File: src/rtl/demux81_seq_if.sv
// Signal bundle between the traffic controller's select path and the 1:8 distribution registers.
// The controller (master) drives the code, select and strobe lines; the demux (slave) returns holding registers and frame status.
interface demux81_seq_if #(
  parameter int WIDTH = 5
);
  logic [WIDTH-1:0] D;
  logic             S1;
  logic             S2;
  logic             S3;
  logic             LD;
  logic             AUTO;
  logic             CLR;
  logic [WIDTH-1:0] Y1;
  logic [WIDTH-1:0] Y2;
  logic [WIDTH-1:0] Y3;
  logic [WIDTH-1:0] Y4;
  logic [WIDTH-1:0] Y5;
  logic [WIDTH-1:0] Y6;
  logic [WIDTH-1:0] Y7;
  logic [WIDTH-1:0] Y8;
  logic [7:0]       VLD;
  logic [2:0]       PTR;
  logic             DONE;
  logic             OVF;

  // Strobe protocol: each cycle LD is high at a rising edge is one write and needs no acknowledge.
  // CLR at the same edge wins, and the write is dropped.
  modport master (
    output D, S1, S2, S3, LD, AUTO, CLR,
    input  Y1, Y2, Y3, Y4, Y5, Y6, Y7, Y8, VLD, PTR, DONE, OVF
  );

  modport slave (
    input  D, S1, S2, S3, LD, AUTO, CLR,
    output Y1, Y2, Y3, Y4, Y5, Y6, Y7, Y8, VLD, PTR, DONE, OVF
  );
endinterface

File: src/rtl/demux81_seq.sv
// Registered 1:8 demultiplexer with an auto-increment scan pointer.
// It steers one code into eight holding registers and reports slot validity, frame completion and overwrites.
module demux81_seq #(
  parameter int WIDTH = 5
) (
  input  logic         CLK,
  input  logic         RSTN,
  demux81_seq_if.slave bus
);

  logic [WIDTH-1:0] r_y [8];
  logic [7:0]       r_vld;
  logic [2:0]       r_ptr;
  logic             r_done;
  logic             r_ovf;

  logic [2:0]       w_sel;
  logic             w_wr;
  logic [7:0]       w_vld_nxt;

  always_comb begin
    w_sel     = bus.AUTO ? r_ptr : {bus.S3, bus.S2, bus.S1};
    w_wr      = bus.LD & ~bus.CLR;
    w_vld_nxt = r_vld;
    if (w_wr) begin
      w_vld_nxt = r_vld | (8'(1) << w_sel);
    end
  end

  always_ff @(posedge CLK or negedge RSTN) begin
    if (!RSTN) begin
      for (int i = 0; i < 8; i++) begin
        r_y[i] <= '0;
      end
      r_vld  <= 8'h00;
      r_ptr  <= 3'd0;
      r_done <= 1'b0;
      r_ovf  <= 1'b0;
    end else if (bus.CLR) begin
      // Frame clear leaves the Y registers alone so the lanes keep their last codes.
      r_vld  <= 8'h00;
      r_ptr  <= 3'd0;
      r_done <= 1'b0;
      r_ovf  <= 1'b0;
    end else begin
      // DONE fires only on the not-full to full transition, never on later overwrites.
      r_done <= (r_vld != 8'hFF) && (w_vld_nxt == 8'hFF);
      if (w_wr) begin
        r_y[w_sel] <= bus.D;
        r_vld      <= w_vld_nxt;
        if (r_vld[w_sel]) begin
          r_ovf <= 1'b1;
        end
        if (bus.AUTO) begin
          r_ptr <= r_ptr + 3'd1;
        end
      end
    end
  end

  assign bus.Y1   = r_y[0];
  assign bus.Y2   = r_y[1];
  assign bus.Y3   = r_y[2];
  assign bus.Y4   = r_y[3];
  assign bus.Y5   = r_y[4];
  assign bus.Y6   = r_y[5];
  assign bus.Y7   = r_y[6];
  assign bus.Y8   = r_y[7];
  assign bus.VLD  = r_vld;
  assign bus.PTR  = r_ptr;
  assign bus.DONE = r_done;
  assign bus.OVF  = r_ovf;

endmodule
File: src/flat_wrapper.sv
// flat-port wrapper written by rule: the top's interface ports become plain ports
module demux81_seq_flat 
#(
  parameter int WIDTH = 5
)
  (CLK, RSTN, bus_D, bus_S1, bus_S2, bus_S3, bus_LD, bus_AUTO, bus_CLR, bus_Y1, bus_Y2, bus_Y3, bus_Y4, bus_Y5, bus_Y6, bus_Y7, bus_Y8, bus_VLD, bus_PTR, bus_DONE, bus_OVF);
  demux81_seq_if #(.WIDTH(WIDTH)) bus_i ();
  input  logic CLK;
  input  logic RSTN;
  input wire logic [$bits(bus_i.D)-1:0] bus_D;
  input wire logic [$bits(bus_i.S1)-1:0] bus_S1;
  input wire logic [$bits(bus_i.S2)-1:0] bus_S2;
  input wire logic [$bits(bus_i.S3)-1:0] bus_S3;
  input wire logic [$bits(bus_i.LD)-1:0] bus_LD;
  input wire logic [$bits(bus_i.AUTO)-1:0] bus_AUTO;
  input wire logic [$bits(bus_i.CLR)-1:0] bus_CLR;
  output wire logic [$bits(bus_i.Y1)-1:0] bus_Y1;
  output wire logic [$bits(bus_i.Y2)-1:0] bus_Y2;
  output wire logic [$bits(bus_i.Y3)-1:0] bus_Y3;
  output wire logic [$bits(bus_i.Y4)-1:0] bus_Y4;
  output wire logic [$bits(bus_i.Y5)-1:0] bus_Y5;
  output wire logic [$bits(bus_i.Y6)-1:0] bus_Y6;
  output wire logic [$bits(bus_i.Y7)-1:0] bus_Y7;
  output wire logic [$bits(bus_i.Y8)-1:0] bus_Y8;
  output wire logic [$bits(bus_i.VLD)-1:0] bus_VLD;
  output wire logic [$bits(bus_i.PTR)-1:0] bus_PTR;
  output wire logic [$bits(bus_i.DONE)-1:0] bus_DONE;
  output wire logic [$bits(bus_i.OVF)-1:0] bus_OVF;
  assign bus_i.D = bus_D;
  assign bus_i.S1 = bus_S1;
  assign bus_i.S2 = bus_S2;
  assign bus_i.S3 = bus_S3;
  assign bus_i.LD = bus_LD;
  assign bus_i.AUTO = bus_AUTO;
  assign bus_i.CLR = bus_CLR;
  assign bus_Y1 = bus_i.Y1;
  assign bus_Y2 = bus_i.Y2;
  assign bus_Y3 = bus_i.Y3;
  assign bus_Y4 = bus_i.Y4;
  assign bus_Y5 = bus_i.Y5;
  assign bus_Y6 = bus_i.Y6;
  assign bus_Y7 = bus_i.Y7;
  assign bus_Y8 = bus_i.Y8;
  assign bus_VLD = bus_i.VLD;
  assign bus_PTR = bus_i.PTR;
  assign bus_DONE = bus_i.DONE;
  assign bus_OVF = bus_i.OVF;
  demux81_seq #(.WIDTH(WIDTH)) u_core (.CLK(CLK), .RSTN(RSTN), .bus(bus_i));
endmodule
File: config.mk
export PLATFORM = ihp-sg13g2
export DESIGN_NAME = demux81_seq_flat
export DESIGN_NICKNAME = d
export VERILOG_FILES = /design/src/rtl/demux81_seq_if.sv /design/src/rtl/demux81_seq.sv /design/src/flat_wrapper.sv
export SDC_FILE = /design/constraint.sdc
export NUM_CORES = 1
export LEC_CHECK = 0
export BUFFER_PORTS_ARGS = -buffer_cell sg13g2_buf_2
export CAP_MARGIN = 10
export CORE_ASPECT_RATIO = 1.4
export CORE_MARGIN = 20
export CORE_UTILIZATION = 45
export CTS_CLUSTER_SIZE = 7
export DETAILED_ROUTE_END_ITERATION = 16
export PLACE_DENSITY = 0.71
export SLEW_MARGIN = 20
export SYNTH_ARGS = -nofsm -noshare
export SYNTH_HDL_FRONTEND = slang
export SYNTH_SLANG_ARGS = --single-unit
export TNS_END_PERCENT = 1
File: constraint.sdc
create_clock -name CLK -period 1.6 [get_ports CLK]
set_clock_uncertainty 0.1 [all_clocks]
set_input_delay 0.16 -clock CLK [delete_from_list [all_inputs] [get_ports CLK]]
set_output_delay 0.16 -clock CLK [all_outputs]
set_load 0.01 [all_outputs]
==> results.sh, run 1 <==
export IMPL_status="finished, final reports clean"
export IMPL_rr_worst_depth=6
export IMPL_clk_pin_slew_worst_paths_ns=0.05
export IMPL_syn_to_final_growth_pct=19.2
export IMPL_ctsHoldBuffers=0
export IMPL_port_buffers=65
export IMPL_worstHoldStart="bus_CLR"
export IMPL_cts_tree="done"
export IMPL_synth_nets=190
export IMPL_dr_wl_metal4_um=54
export IMPL_vdd_ir_drop_max_uv=4920
export IMPL_ys_ff_latch=53
export IMPL_drtIter0Drc=62
export IMPL_fmax_ghz=0.765
export IMPL_fp_coreArea_um2=8890
export IMPL_hold_viol=0
export IMPL_mostFrequentLayoutCell="buf_2"
export IMPL_grt_use_total_pct=6.15
export IMPL_viasPerCell=5.84
export IMPL_crit_type="flip-flop to flip-flop"
export IMPL_required_ns=1.60
export IMPL_antenna_found_initial=0
export IMPL_drive_gt1_share_pct=33.2
export IMPL_antenna_left=0
export IMPL_path_max_fanout=5
export IMPL_cp_arrival_ns=1.31
export IMPL_fp_dieW_um=121
export IMPL_p_leak_nw=276
export IMPL_synth_top_cell_area_share_pct=62.1
export IMPL_p_total_mw=3.14
export IMPL_grt_max_degree=9
export IMPL_hpwl_um=6590
export IMPL_post_synth_instance_area_um2=4180
export IMPL_htree_levels=3
export IMPL_yosysTopAreaCell="dfrbpq_1"
export IMPL_rows=29
export IMPL_synthDistinctLibCells=30
export IMPL_maxSlewViolCount=0
export IMPL_gr_total_overflow=0
export IMPL_grt_pass1_wl_um=12300
export IMPL_worst_slew_pin_slew_ns=0.252
export IMPL_r2r_end="u_core.bus.DONE"
export IMPL_grt_pass1_vias=1674
export IMPL_min_period_ns=1.31
export IMPL_whs_path_depth=2
export IMPL_dr_total_vias=1548
export IMPL_cts_root_buf="buf_4"
export IMPL_finalSetupViolCount=0
export IMPL_hold_path_class="input pin to flip-flop"
export IMPL_synth_seq_area_share_pct=62.1
export IMPL_fin_crit_sh_pct=81.7
export IMPL_synthCells=177
export IMPL_layout_common_cells="67 x buf_2, 53 x dfrbpq_1, 42 x mux2_1"
export IMPL_drt_total_wl_um=8090
export IMPL_drt_metal2_wl_um=4370
export IMPL_dr_wl_metal3_um=3660
export IMPL_rsz0062_at_grt="false"
export IMPL_clockBufferDepth=2
export IMPL_reg2reg_setup_slack_ns=0.29
export IMPL_cp_end_kind="flip-flop"
export IMPL_syn_avg_cell_area_um2=23.6
export IMPL_cts_buffers_inserted=9
export IMPL_fin_nets=277
export IMPL_ys_warn_count=1
export IMPL_die_area_um2=18700
export IMPL_clk_latency_ns=0.23
export IMPL_power_density_nw_per_um2=631
export IMPL_seqCellArea_um2=2600
export IMPL_synth_area_leaders="dfrbpq_1 62%, mux2_1 18%, nor2_1 2.4%"
export IMPL_io_pins=66
export IMPL_max_cap_violations=0
export IMPL_n_antenna_cell=0
export IMPL_finalSetupTns_ns=0
export IMPL_n_tap_cell=0
export IMPL_postCtsSetupBuffers=0
export IMPL_rr_startpoint="u_core.bus.PTR[0]"
export IMPL_start_util_pct=47.0
export IMPL_drc=0
export IMPL_gp_congestion=0.541
export IMPL_drv_fanout=0
export IMPL_firstDrtPassIters=4
export IMPL_die_height_um=154
export IMPL_holdPathEnd="u_core.bus.OVF"
export IMPL_wire_per_inst_um=30.5
export IMPL_start_kind="flip-flop"
export IMPL_fillers=465
export IMPL_post_cts_resize_count=0
export IMPL_cts_sinks=53
export IMPL_multi_input_area_um2=1510
export IMPL_relSlewSlack_pct=90.0
-- cell type report --
class,count,share of cell area [%]
sequential,53,52.1
multi-input combinational,115,30.3
timing repair buffer,80,14.1
clock buffer,9,2.62
inverter,5,0.546
clock inverter,3,0.328
-- synthesized netlist by cell type (all sizes together) --
cell and number:
dfrbpq 53, mux2 43, nor2 15, a21oi 10
nor2b 9, nand2 8, inv 5, buf 4
nand2b 4, a22oi 3, nand3 3, nand3b 3
o21ai 3, xor2 3, a21o 2, and3 2
nand4 2, a221oi 1, and2 1, nor3 1
nor4 1, or4 1
-- power breakdown --
| part | internal, mW | switching, mW | total [mW] |
|---|---|---|---|
| Clock | 0.213 | 0.264 | 0.477 |
| Sequential | 2.11 | 0.0836 | 2.19 |
| Combinational | 0.266 | 0.208 | 0.474 |
-- worst max path at each step --
stage                           start               to  depth (start not counted)
global route        u_core.bus.PTR[2]  u_core.bus.DONE                          6
CTS                 u_core.bus.PTR[2]  u_core.bus.DONE                          6
global placement             bus_AUTO  u_core.bus.DONE                          7
detailed placement           bus_AUTO  u_core.bus.DONE                          7
floorplan           u_core.bus.PTR[1]  u_core.bus.DONE                          6
finish              u_core.bus.PTR[0]  u_core.bus.DONE                          6
-- routing by layer --
layer	GRT usage, %	vias up	share of wire (%)
Metal5	0	-	0
Metal1	-	840	-
Metal3	9.97	10	45
Metal2	15.1	698	54
Metal4	0	0	0.67
-- metrics by stage --
step                util (%)  hold WS [ns]  cell area, um2  worst slack, ns  instances
CTS                     56.0        0.0197            4980            0.288        265
finish                  56.0        0.0240            4980            0.293        265
floorplan                  -         0.113            4180            0.350        177
global route            56.0        0.0167            4980            0.194        265
detailed placement      54.4         0.187            4840            0.190        253
global placement        54.4         0.184            4840            0.221        253
-- state kept, by name (all words and copies together) (netlist names) --
| register | flops |
|---|---|
| u_core.bus.Y3 | 5 |
| u_core.bus.DONE | 1 |
| u_core.bus.Y7 | 5 |
| u_core.bus.VLD | 8 |
| u_core.bus.Y6 | 5 |
| u_core.bus.Y8 | 5 |
| u_core.bus.OVF | 1 |
| u_core.bus.Y2 | 5 |
| u_core.bus.Y1 | 5 |
| u_core.bus.Y4 | 5 |
| u_core.bus.Y5 | 5 |
| u_core.bus.PTR | 3 |
-- cell families after synthesis --
group                     after synthesis  synth area share [%]
DFF                                    53                  62.1
xor gates and xnor gates                3                  1.04
and+or+nand+nor                        50                  11.8
buffers and inverters                   9                  1.78
AOI/OAI and AO/OA                      19                  4.60
muxes                                  43                  18.7
-- critical path, stage by stage, from the launching register on --
cell and delay [ns]:
dfrbpq_1 0.22, mux2_2 0.18, nand3b_1 0.19, nor2b_2 0.07
a21oi_1 0.07, or4_1 0.22, nor4_2 0.13
No activity file was read; power rests on OpenSTA's default activity.
==> run 2: changes to the inputs <==
==> constraint.sdc (replaced) <==
create_clock -name CLK -period 1.35 [get_ports CLK]
set_clock_uncertainty 0.1 [all_clocks]
set_input_delay 0.135 -clock CLK [delete_from_list [all_inputs] [get_ports CLK]]
set_output_delay 0.135 -clock CLK [all_outputs]
set_load 0.01 [all_outputs]
==> run 2 against run 1 <==
  * Setup slack worse by 0.24 ns
  * Via count up 2.1%
  * Flip-flop and latch count unchanged
  * Wire length up 1.7%
  * Sequential power up 19%
  * Combinational power up 22%
==> results.sh, run 2 (same netlist as run 1, synthesis figures left out) <==
export IMPL_rsz0062_at_grt="false"
export IMPL_die_height_um=154
export IMPL_finalSetupViolCount=0
export IMPL_dr_total_vias=1581
export IMPL_hpwl_um=6700
export IMPL_grt_pass1_vias=1748
export IMPL_p_comb_share_pct=15.4
export IMPL_cts_root_buf="buf_4"
export IMPL_dr_wl_metal4_um=23
export IMPL_stdcell_area_um2=5110
export IMPL_fin_crit_sh_pct=96.4
export IMPL_fin_nets=288
export IMPL_vdd_ir_drop_max_uv=3200
export IMPL_max_cap_violations=0
export IMPL_dr_wl_metal3_um=3670
export IMPL_grt_use_total_pct=6.18
export IMPL_start_util_pct=47.0
export IMPL_hold_path_class="input pin to flip-flop"
export IMPL_critPathMaxStageDelay_ns=0.36
export IMPL_antenna_left=0
export IMPL_fmax_ghz=0.768
export IMPL_cpMaxStageDelayCell="dlygate4sd3_1"
export IMPL_hold_viol=0
export IMPL_netSwitchingFraction_pct=17.7
export IMPL_gp_congestion=0.551
export IMPL_viasPerCell=5.73
export IMPL_drv_fanout=0
export IMPL_clockBufferDepth=2
export IMPL_drc=0
export IMPL_reg2reg_setup_slack_ns=0.12
export IMPL_cts_sinks=53
export IMPL_post_dp_cell_area_um2=4920
export IMPL_largest_register_ffs=8
export IMPL_layout_common_cells="65 x buf_2, 53 x dfrbpq_1, 42 x mux2_1"
export IMPL_p_int_mw=3.08
export IMPL_drt_total_wl_um=8230
export IMPL_cts_buffers_inserted=9
export IMPL_fillers=472
export IMPL_n_tap_cell=0
export IMPL_grt_pass1_wl_um=12300
export IMPL_drt_metal2_wl_um=4530
export IMPL_cts_tree="done"
export IMPL_worst_slew_pin_slew_ns=0.224
export IMPL_drive_gt1_share_pct=32.2
export IMPL_clk_pin_slew_worst_paths_ns=0.05
export IMPL_finalSetupTns_ns=0
export IMPL_drtIter0Drc=43
export IMPL_status="finished, final reports clean"
export IMPL_grt_max_degree=9
export IMPL_io_pins=66
export IMPL_start_kind="input pin"
export IMPL_critical_path_top_delay_family="simple AND/OR/NAND/NOR gates"
export IMPL_syn_to_final_growth_pct=22.2
export IMPL_mostFrequentLayoutCell="buf_2"
export IMPL_p_switching_uw=663
export IMPL_cp_arrival_ns=1.30
export IMPL_rows=29
export IMPL_maxSlewViolCount=0
export IMPL_crit_chain="dlygate4sd3_1 > buf_4 > nor2b_2 > nand2_2 > nand2b_2 > nor2b_1 > or4_1 > nor4_2"
export IMPL_multi_input_area_um2=1510
export IMPL_firstDrtPassIters=4
export IMPL_p_leak_nw=266
export IMPL_power_density_nw_per_um2=732
export IMPL_cp_end_kind="flip-flop"
export IMPL_path_max_fanout=7
export IMPL_crit_type="input pin to flip-flop"
export IMPL_gr_total_overflow=0
export IMPL_port_buffers=65
export IMPL_power_frac_seq_pct=69.5
export IMPL_path_buf_inv=2
export IMPL_postCtsSetupBuffers=0
export IMPL_required_ns=1.35
export IMPL_relSlewSlack_pct=91.1
export IMPL_fp_coreArea_um2=8890
export IMPL_clkPwrFrac_pct=15.1
export IMPL_clk_latency_ns=0.23
export IMPL_die_area_um2=18700
export IMPL_htree_levels=3
export IMPL_fp_dieW_um=121
export IMPL_wire_per_inst_um=29.8
export IMPL_n_antenna_cell=0
export IMPL_seqCellArea_um2=2600
export IMPL_min_period_ns=1.30
export IMPL_antenna_found_initial=0
run 2: per-stage QoR:
step	power (mW)	setup WS (ns)	util, %	instances	hold WS [ns]
final	3.74	0.0484	57.4	276	0.0175
after global routing	3.88	0.000441	57.4	276	0.00478
after CTS	3.78	0.0331	57.4	276	0.0100
after detailed placement	3.21	0.0445	55.4	262	0.192
after global placement	3.20	0.0577	55.4	262	0.181
after floorplan	2.87	0.0998	-	177	0.0877
run 2: path summary, 6_finish.rpt:
kind	from	end	cells past startpoint
min reg2reg	u_core.bus.OVF	u_core.bus.OVF	2
max in group asynchronous	RSTN	u_core.bus.Y5[3]	4
max reg2reg	u_core.bus.PTR[0]	u_core.bus.DONE	6
min	bus_LD	u_core.bus.OVF	3
max	bus_CLR	u_core.bus.DONE	8
min in group asynchronous	RSTN	u_core.bus.Y6[0]	2
run 2: layout make-up:
cell class / instances / area share [%]
sequential: 53 / 50.8
multi-input combinational: 115 / 29.6
timing repair buffer: 91 / 16.2
clock buffer: 9 / 2.56
inverter: 5 / 0.533
clock inverter: 3 / 0.320
run 2: power by group through the flow:
| stage | clock network (mW) | registers [mW] | logic [mW] |
|---|---|---|---|
| floorplan | 0 | 2.67 | 0.199 |
| global placement | 0 | 2.63 | 0.574 |
| detailed placement | 0 | 2.63 | 0.583 |
| CTS | 0.587 | 2.60 | 0.589 |
| global route | 0.636 | 2.62 | 0.624 |
| finish | 0.566 | 2.60 | 0.576 |
run 2: what timing repair did:
action | CTS | global route
gates resized for setup | 0 | 1
hold buffers | 2 | 0
endpoints found under the setup margin | 0 | 6
endpoints found under the hold margin | 6 | 0
run 2: per-layer routing:
| layer | up-vias | GRT usage (%) | share of wire, % |
|---|---|---|---|
| Metal1 | 862 | - | - |
| Metal2 | 713 | 15.3 | 55 |
| Metal3 | 6 | 9.97 | 45 |
| Metal4 | 0 | 0 | 0.28 |
| Metal5 | - | 0 | 0 |
run 2: worst register-to-register path: cells and delay by family, from the launching register on:
kind	cells	stage delay [ns]
AOI/OAI and AO/OA	1	0.06
DFF	1	0.21
muxes	1	0.17
and+or+nand+nor	4	0.56
==> run 3: changes to the inputs <==
--- a/config.mk
+++ b/config.mk
@@ -10,8 +10,8 @@
 export CORE_ASPECT_RATIO = 1.4
 export CORE_MARGIN = 20
 export CORE_UTILIZATION = 45
-export CTS_CLUSTER_SIZE = 7
 export DETAILED_ROUTE_END_ITERATION = 16
+export HOLD_SLACK_MARGIN = 0.03
 export PLACE_DENSITY = 0.71
 export SLEW_MARGIN = 20
 export SYNTH_ARGS = -nofsm -noshare
==> constraint.sdc (replaced) <==
create_clock -name CLK -period 1.35 [get_ports CLK]
set_clock_uncertainty 0.1 [all_clocks]
set_input_delay 0.27 -clock CLK [delete_from_list [all_inputs] [get_ports CLK]]
set_output_delay 0.27 -clock CLK [all_outputs]
set_load 0.01 [all_outputs]
==> run 3 against run 2 <==
  * Worst hold slack improved by 0.12 ns
  * Final area rose by 2.2%
  * Maximum frequency up 5.1%
  * Final cell count is 4.0% higher
  * Critical path depth fell by 1
  * Setup slack gained 0.063 ns
  * Combinational power rose by 2%
  * Utilization up 1.3 points
  * Sequential share of layout area is 1.1 points lower
  * Critical path type is now flip-flop to flip-flop
==> results.sh, run 3 (same netlist as run 1, synthesis figures left out) <==
export IMPL_cp_end_kind="flip-flop"
export IMPL_antenna_found_initial=0
export IMPL_maxSlewViolCount=0
export IMPL_p_int_mw=3.08
export IMPL_clk_latency_ns=0.23
export IMPL_finalSetupViolCount=0
export IMPL_die_height_um=154
export IMPL_dr_wl_metal4_um=88
export IMPL_dr_total_vias=1630
export IMPL_cts_root_buf="buf_4"
export IMPL_relSlewSlack_pct=92.1
export IMPL_fp_coreArea_um2=8890
export IMPL_htree_levels=3
export IMPL_p_leak_nw=261
export IMPL_worst_slew_pin_slew_ns=0.198
export IMPL_path_buf_inv=1
export IMPL_clk_pin_slew_worst_paths_ns=0.05
export IMPL_viasPerCell=5.68
export IMPL_gr_total_overflow=0
export IMPL_largest_register_ffs=8
export IMPL_whs_ns=0.136
export IMPL_crit_type="flip-flop to flip-flop"
export IMPL_drt_metal2_wl_um=4580
export IMPL_drt_total_wl_um=8370
export IMPL_cp_arrival_ns=1.24
export IMPL_cpMaxStageDelayCell="dfrbpq_1"
export IMPL_hold_viol=0
export IMPL_drtIter0Drc=50
export IMPL_fp_dieW_um=121
export IMPL_fin_nets=299
export IMPL_rows=29
export IMPL_critPathMaxStageDelay_ns=0.20
export IMPL_reg2reg_setup_slack_ns=0.11
export IMPL_start_util_pct=47.0
export IMPL_critical_path_top_delay_family="simple AND/OR/NAND/NOR gates"
export IMPL_n_antenna_cell=0
export IMPL_hpwl_um=6830
export IMPL_grt_use_total_pct=6.48
export IMPL_dr_wl_metal3_um=3700
export IMPL_max_cap_violations=0
export IMPL_netSwitchingFraction_pct=17.9
export IMPL_p_comb_share_pct=15.6
export IMPL_wire_per_inst_um=29.2
export IMPL_stdcell_area_um2=5220
export IMPL_grt_pass1_vias=1799
export IMPL_cts_sinks=53
export IMPL_n_tap_cell=0
export IMPL_crit_chain="mux2_2 > buf_2 > nand2_2 > nand2b_2 > nor2b_1 > or4_1 > nor4_2"
export IMPL_power_frac_seq_pct=69.2
export IMPL_fin_crit_sh_pct=91.7
export IMPL_power_density_nw_per_um2=719
export IMPL_die_area_um2=18700
export IMPL_cts_tree="done"
export IMPL_layout_common_cells="74 x buf_2, 52 x dfrbpq_1, 42 x mux2_1"
export IMPL_rsz0062_at_grt="false"
export IMPL_drv_fanout=0
export IMPL_post_dp_cell_area_um2=5070
export IMPL_syn_to_final_growth_pct=24.9
export IMPL_status="finished, final reports clean"
export IMPL_start_kind="flip-flop"
export IMPL_p_switching_uw=670
export IMPL_drc=0
export IMPL_port_buffers=65
export IMPL_grt_pass1_wl_um=12800
export IMPL_min_period_ns=1.24
export IMPL_firstDrtPassIters=4
export IMPL_clockBufferDepth=2
export IMPL_cts_buffers_inserted=9
export IMPL_gp_congestion=0.547
export IMPL_hold_path_class="input pin to asynchronous set/reset pin"
export IMPL_vdd_ir_drop_max_uv=6170
export IMPL_mostFrequentLayoutCell="buf_2"
export IMPL_grt_max_degree=9
export IMPL_antenna_left=0
export IMPL_io_pins=66
export IMPL_fmax_ghz=0.808
export IMPL_clkPwrFrac_pct=15.2
export IMPL_finalSetupTns_ns=0
export IMPL_path_max_fanout=3
export IMPL_required_ns=1.35
export IMPL_drive_gt1_share_pct=35.2
run 3: cell types whose count changed in the layout (fill, tap and decap cells not counted):
cell,change
dfrbpq_2,+1
buf_1,+2
dfrbpq_1,-1
buf_2,+9
buf_8,+2
dlygate4sd3_1,-2
run 3: per-layer routing:
metal | GRT usage, % | up-vias | part of all wire [%]
Metal5 | 0 | - | 0
Metal4 | 0 | 0 | 1.1
Metal3 | 10.3 | 20 | 44
Metal2 | 16.2 | 728 | 55
Metal1 | - | 882 | -
run 3: area by class of cell:
cell class	instances	area, um2
fill	472	3670
sequential	53	2600
multi-input combinational	115	1510
timing repair buffer	102	938
clock buffer	9	131
inverter	5	27.2
clock inverter	3	16.3
run 3: power groups by stage:
stage	clock [mW]	sequential [mW]	combinational, mW
final	0.572	2.60	0.585
after global routing	0.644	2.62	0.636
after CTS	0.590	2.60	0.599
after detailed placement	0	2.63	0.596
after global placement	0	2.63	0.587
after floorplan	0	2.67	0.199
run 3: worst paths after layout:
kind,from,to,depth (start not counted)
max in group asynchronous,RSTN,u_core.bus.Y5[2],3
max reg2reg,u_core.bus.PTR[0],u_core.bus.DONE,7
min,RSTN,u_core.bus.PTR[2],1
min in group CLK,bus_D[0],u_core.bus.Y6[0],2
min reg2reg,u_core.bus.OVF,u_core.bus.OVF,2
max,u_core.bus.PTR[0],u_core.bus.DONE,7
run 3: stage by stage:
step / utilization, % / setup slack [ns] / cells / power [mW]
finish: 58.7 / 0.112 / 287 / 3.75
global route: 58.7 / 0.0339 / 287 / 3.90
CTS: 58.7 / 0.0529 / 287 / 3.79
detailed placement: 57.0 / -0.0892 / 275 / 3.23
global placement: 57.0 / -0.0417 / 275 / 3.22
floorplan: - / 0.0336 / 177 / 2.87
run 3: repair_timing:
action | 4_1_cts | 5_1_grt
setup buffers | 0 | 0
resized for setup | 0 | 1
hold buffers | 0 | 0
endpoints found under the setup margin | 0 | 1
